$ cat src/rtl/fifo_burst_writer.sv
// Write-side burst packer feeding an async FIFO write port.
// Optional idle flush of partial bursts: define FIFO_BURST_TIMEOUT_EN.
module fifo_burst_writer #(
  parameter int WIDTH     = 8,
  parameter int PTRWIDTH  = 4,
  parameter int BURST_LEN = 4,
  parameter int TIMEOUT   = 16
) (
  input  logic                wr_clk,
  input  logic                wr_rst_n,
  input  logic                s_valid,
  output logic                s_ready,
  input  logic [WIDTH-1:0]    s_data,
  input  logic                s_last,
  output logic                fifo_wr_en,
  output logic [WIDTH-1:0]    fifo_data,
  input  logic [PTRWIDTH:0]   fifo_wr_usedw,
  input  logic                fifo_full,
  output logic                burst_done,
  output logic [15:0]         bursts_sent
);

  localparam int CW = $clog2(BURST_LEN) + 1;
  localparam int IW = (BURST_LEN > 1) ? $clog2(BURST_LEN) : 1;
  localparam int FW = PTRWIDTH + 2;
  localparam logic [FW-1:0] DEPTH = FW'(2 ** PTRWIDTH);
  localparam logic [CW-1:0] BLEN  = CW'(BURST_LEN);

  typedef enum logic [2:0] {
    IDLE,
    FILL,
    WAIT_SPACE,
    DRAIN,
    GAP
  } state_t;

  state_t state;
  state_t state_nx;

  logic [WIDTH-1:0] burst_buf [BURST_LEN];
  logic [CW-1:0]    fill_cnt;
  logic [CW-1:0]    fill_nx;
  logic [CW-1:0]    rd_idx;
  logic             gap_cnt;
  logic             accept;
  logic             close_burst;
  logic             space_ok;
  logic             drain_last;
  logic             tmo_hit;
  logic [FW-1:0]    free;

  assign s_ready = (state == FILL) && (fill_cnt < BLEN);
  assign accept  = s_valid && s_ready;
  assign fill_nx = fill_cnt + CW'(1);

  // Top bit set means usedw exceeds depth: treat as no room at all.
  assign free     = DEPTH - {1'b0, fifo_wr_usedw};
  assign space_ok = !free[FW-1]
                 && (free >= FW'(fill_cnt))
                 && !fifo_full;

  assign drain_last = (state == DRAIN) && (rd_idx == fill_cnt);
  assign burst_done = drain_last;

  assign close_burst = (accept && ((fill_nx == BLEN) || s_last))
                    || tmo_hit;

`ifdef FIFO_BURST_TIMEOUT_EN
  localparam int TW = $clog2(TIMEOUT + 1);
  logic [TW-1:0] tmo_cnt;

  always_ff @(posedge wr_clk or negedge wr_rst_n) begin
    if (!wr_rst_n) begin
      tmo_cnt <= '0;
    end else if (state != FILL || accept || fill_cnt == '0) begin
      tmo_cnt <= '0;
    end else begin
      tmo_cnt <= tmo_cnt + TW'(1);
    end
  end

  assign tmo_hit = (state == FILL)
                && (fill_cnt != '0)
                && !accept
                && (tmo_cnt == TW'(TIMEOUT - 1));
`else
  assign tmo_hit = 1'b0;
`endif

  always_ff @(posedge wr_clk or negedge wr_rst_n) begin
    if (!wr_rst_n) begin
      state <= IDLE;
    end else begin
      state <= state_nx;
    end
  end

  always_comb begin
    state_nx = state;
    unique case (state)
      IDLE:       state_nx = FILL;
      FILL:       if (close_burst) state_nx = WAIT_SPACE;
      WAIT_SPACE: if (space_ok) state_nx = DRAIN;
      DRAIN:      if (drain_last) state_nx = GAP;
      GAP:        if (gap_cnt) state_nx = FILL;
      default:    state_nx = IDLE;
    endcase
  end

  always_ff @(posedge wr_clk or negedge wr_rst_n) begin
    if (!wr_rst_n) begin
      for (int i = 0; i < BURST_LEN; i++) begin
        burst_buf[i] <= '0;
      end
    end else if (accept) begin
      burst_buf[fill_cnt[IW-1:0]] <= s_data;
    end
  end

  always_ff @(posedge wr_clk or negedge wr_rst_n) begin
    if (!wr_rst_n) begin
      fill_cnt    <= '0;
      rd_idx      <= '0;
      gap_cnt     <= 1'b0;
      fifo_wr_en  <= 1'b0;
      fifo_data   <= '0;
      bursts_sent <= '0;
    end else begin
      unique case (state)
        FILL: begin
          if (accept) begin
            fill_cnt <= fill_nx;
          end
        end
        WAIT_SPACE: begin
          if (space_ok) begin
            fifo_wr_en <= 1'b1;
            fifo_data  <= burst_buf[0];
            rd_idx     <= CW'(1);
          end
        end
        DRAIN: begin
          if (drain_last) begin
            fifo_wr_en  <= 1'b0;
            gap_cnt     <= 1'b0;
            bursts_sent <= bursts_sent + 16'd1;
          end else begin
            fifo_data <= burst_buf[rd_idx[IW-1:0]];
            rd_idx    <= rd_idx + CW'(1);
          end
        end
        GAP: begin
          gap_cnt <= 1'b1;
          if (gap_cnt) begin
            fill_cnt <= '0;
          end
        end
        default: begin
          fifo_wr_en <= 1'b0;
        end
      endcase
    end
  end

endmodule

$ cat config.mk
export PLATFORM = asap7
export DESIGN_NAME = fifo_burst_writer
export DESIGN_NICKNAME = d
export VERILOG_FILES = /design/src/rtl/fifo_burst_writer.sv
export SDC_FILE = /design/constraint.sdc
export NUM_CORES = 1
export LEC_CHECK = 0
export ABC_CLOCK_PERIOD_IN_PS = 260
export BUFFER_PORTS_ARGS = -buffer_cell BUFx2_ASAP7_75t_R
export CAP_MARGIN = 15
export CORE_MARGIN = 0.5
export CORE_UTILIZATION = 50
export CORNER = BC
export CTS_CLUSTER_SIZE = 30
export DETAILED_ROUTE_END_ITERATION = 8
export PLACE_DENSITY = 0.71
export SLEW_MARGIN = 30
export SYNTH_ARGS = -nofsm -noshare
export SYNTH_HDL_FRONTEND = slang
export SYNTH_SLANG_ARGS = --single-unit
$ cat constraint.sdc
# times in ps, capacitances in fF
create_clock -name wr_clk -period 260 [get_ports wr_clk]
set_input_delay 13 -clock wr_clk [delete_from_list [all_inputs] [get_ports wr_clk]]
set_output_delay 13 -clock wr_clk [all_outputs]
set_load 0.5 [all_outputs]
==> summary.md <==
| Metric | Value |
|---|---|
| Routability cong. | `0.581` |
| Slew headroom | `0.507` |
| Crit path required time | `295 ps` |
| Commonest register cell after synthesis | `DFFASRHQNx1` |
| Die width | `11.5 um` |
| Nets | `526` |
| Power Density | `29200 nW/um^2` |
| Tmin final | `246 ps` |
| Finished Cell Area | `65.5 sq um` |
| Crit-path max cell delay | `55 ps` |
| Xor/xnor share of the synthesized area | `0.0508` |
| M4 WL | `97 um` |
| Fin. max-slew vios | `0` |
| Simple-gate area share of the yosys netlist | `0.187` |
| Antenna Violating Nets Remaining | `0` |
| Worst Path Arrival | `280 ps` |
| Final Worst Setup Slack | `14.3 ps` |
| WL per Instance | `1.72 um` |
| Yosys cell types | `34` |
| Clock Tree Root | `BUFx2` |
| TritonCTS buffer count | `9` |
| Via density | `6.57` |
| Reg2Reg Depth | `5` |
| Crit Path Category | `reg2reg` |
| Vias | `3859` |
| Clk buf depth | `2` |
| Tightest Hold Check Type | `in2async` |
| Setup bufs post-CTS | `0` |
| Endpoints failing hold | `1` |
| Status | `complete, but fails checks` |
| CP delay by family, top | `compound AO/OA/AOI/OAI gates` |
| Max-cap violation count | `0` |
| Compound-cell area share of the yosys netlist | `0.224` |
| Syn Inst Count | `377` |
| Setup TNS | `0 ps` |
| 1st-pass router iterations | `4` |
| Core area | `107 sq um` |
| Synthesized area | `55.4 sq um` |
| IO Pins | `45` |
| Clock slew at reported path FFs | `24 ps` |
| Buf+Inv Stages, Crit Path | `0` |
| Number of global-route vias before repair | `3496` |
| Syn-to-layout area delta | `18.3%` |
| Synth warn | `1` |
| Fill cell count | `593` |
| First-pass GRT wire length | `1660 um` |
| Slowest CP cell | `DFFASRHQNx1` |
| Tcrit/Tclk final | `0.945` |
| Placed Area | `63.0 sq um` |
| DRC violation count after routing | `0` |
| Floorplan row count | `38` |
| Iteration-0 DRC count of the detailed router | `75` |
| Top cell type by total area after synthesis | `DFFASRHQNx1` |
| PortBufs | `44` |
| Leakage power | `0.0305 uW` |
| Worst setup EP type | `flop` |
| Die span in y | `11.5 um` |
| All-Layer GR Usage | `0.0960` |
| Post-synthesis sequential area ratio | `0.459` |
| Ant diodes | `0` |
| H-tree levels | `3` |
| Avg Cell Area, Syn | `0.147 sq um` |
| Resize count post-CTS | `0` |
| Number of hold buffers added after CTS | `19` |
| Clock Skews | `3.33 ps` |
| M2 WL | `383 um` |
| Routed M3 length | `504 um` |
| Reg2reg end | `rd_idx[2]` |
| Dpl ws | `18.3 ps` |
| Largest family of logic cells by synthesized area | `compound AO/OA/AOI/OAI gates` |
| Asr flop ratio synth | `1.00` |
| Total Wirelength | `1010 um` |
| Setup crit start kind | `flop` |
| Worst Tran Pin Value | `158 ps` |
| Highest net fanout along the worst path | `11` |
| Global route total overflow | `0` |
| Skew-Pair Late Insertion Delay | `45 ps` |
| Peak supply drop | `9140 uV` |
| Setup Viol. Count Final | `0` |
| Clk sink count | `67` |
| Maximum clock rate | `4070 MHz` |
| Area contributors post-synth | `DFFASRHQNx1, NAND2x1, AO21x1, OA21x2, INVx1` |
| Die area | `133 sq um` |
| Adder-cell share of the synthesized area | `0` |
| Share of layout cells above drive strength 1 | `0.307` |
| Failing checks | `hold timing` |
| RSZ-0062 raised after global routing | `false` |
| R2R Setup Slk | `14 ps` |
| Synth top area share | `0.459` |
| Cell Chain, Critical Path | `XOR2x2 -> OR3x1 -> OA211x2 -> NAND3x1 -> AO221x1` |
| Starting Density | `0.515` |
| RR Startpoint | `rd_idx[2]` |
| Largest net degree at the start of global routing | `68` |
| Count of state elements after synthesis | `67` |
| TritonCTS clock tree | `built` |
| Post-DP HPWL | `748 um` |
| Worst hold margin | `-1.25 ps` |
synth_stat cells, types with 6 or more instances:
master,n
DFFASRHQNx1,67
INVx1,55
NAND2x1,31
AO21x1,30
OA21x2,24
NOR2x1,18
AND2x2,16
BUFx2,13
OR3x1,13
AND4x1,11
AO221x1,11
AO22x1,8
AO31x2,8
BUFx3,8
OAI21x1,8
AND3x1,7
XNOR2x2,7
OR4x1,6
sequential cells by signal, summed over array words and instances (netlist names):
name         flops
fifo_wr_en       1
gap_cnt          1
fifo_data        8
rd_idx           3
bursts_sent     16
state            3
fill_cnt         3
burst_buf       32
cells by family after synthesis:
logic type	count (synthesis)
AND/OR/NAND/NOR	113
AO/OA/AOI/OAI	101
buffers and inverters	78
flip-flops	67
XOR/XNOR	17
other	1
cell type report:
class                   count  area [sq um]  share of cell area
clock buffers              12         0.977              0.0149
clock inverters             2         0.160             0.00245
inverters                  55          2.41              0.0367
multi-input cells         231          25.6               0.391
flip-flops and latches     67          25.4               0.388
well taps                  76          2.22              0.0338
tie cells                  67          2.93              0.0447
repair buffers             77          5.82              0.0888
where the power goes:
part           leakage, uW  internal (uW)  switching, uW
sequential         0.00773            577            101
combinational       0.0221            518            507
clock             0.000745           77.2            131
how the worst max path moves through the flow:
stage,from,end,slack (ps),cells past startpoint
after floorplan,fill_cnt[1],fifo_data[0],34,9
after global placement,rd_idx[2],rd_idx[2],23,5
after detailed placement,rd_idx[2],rd_idx[2],18,5
after CTS,rd_idx[2],rd_idx[2],16,5
after global routing,rd_idx[2],fifo_data[3],8,5
final,rd_idx[2],rd_idx[2],14,5
placed cells by master, fill, tap and decap left out, types with 11 or more instances in the layout:
cell type and n:
NOR2x1 18, OR3x1 13, TIEHIx1 67, BUFx3 14
BUFx2 74, NAND2x1 31, AND4x1 11, AO21x1 30
AO221x1 11, INVx1 55, DFFASRHQNx1 67, AND2x2 16
OA21x2 24
metrics by stage:
step	hold slack [ps]	total power (uW)	std cells	util
floorplan	-3.90	1580	443	-
global placement	32.1	1700	554	0.586
detailed placement	32.2	1710	554	0.586
CTS	1.10	1920	587	0.609
global route	0.317	1980	587	0.609
finish	-1.25	1910	587	0.609
per-layer routing:
metal	share of wire	global-route usage
M6	0	0
M7	0	0
M2	0.38	0.233
M5	0.023	0.0303
M3	0.50	0.190
M4	0.096	0.0198
(Power assumes the default switching activity.)
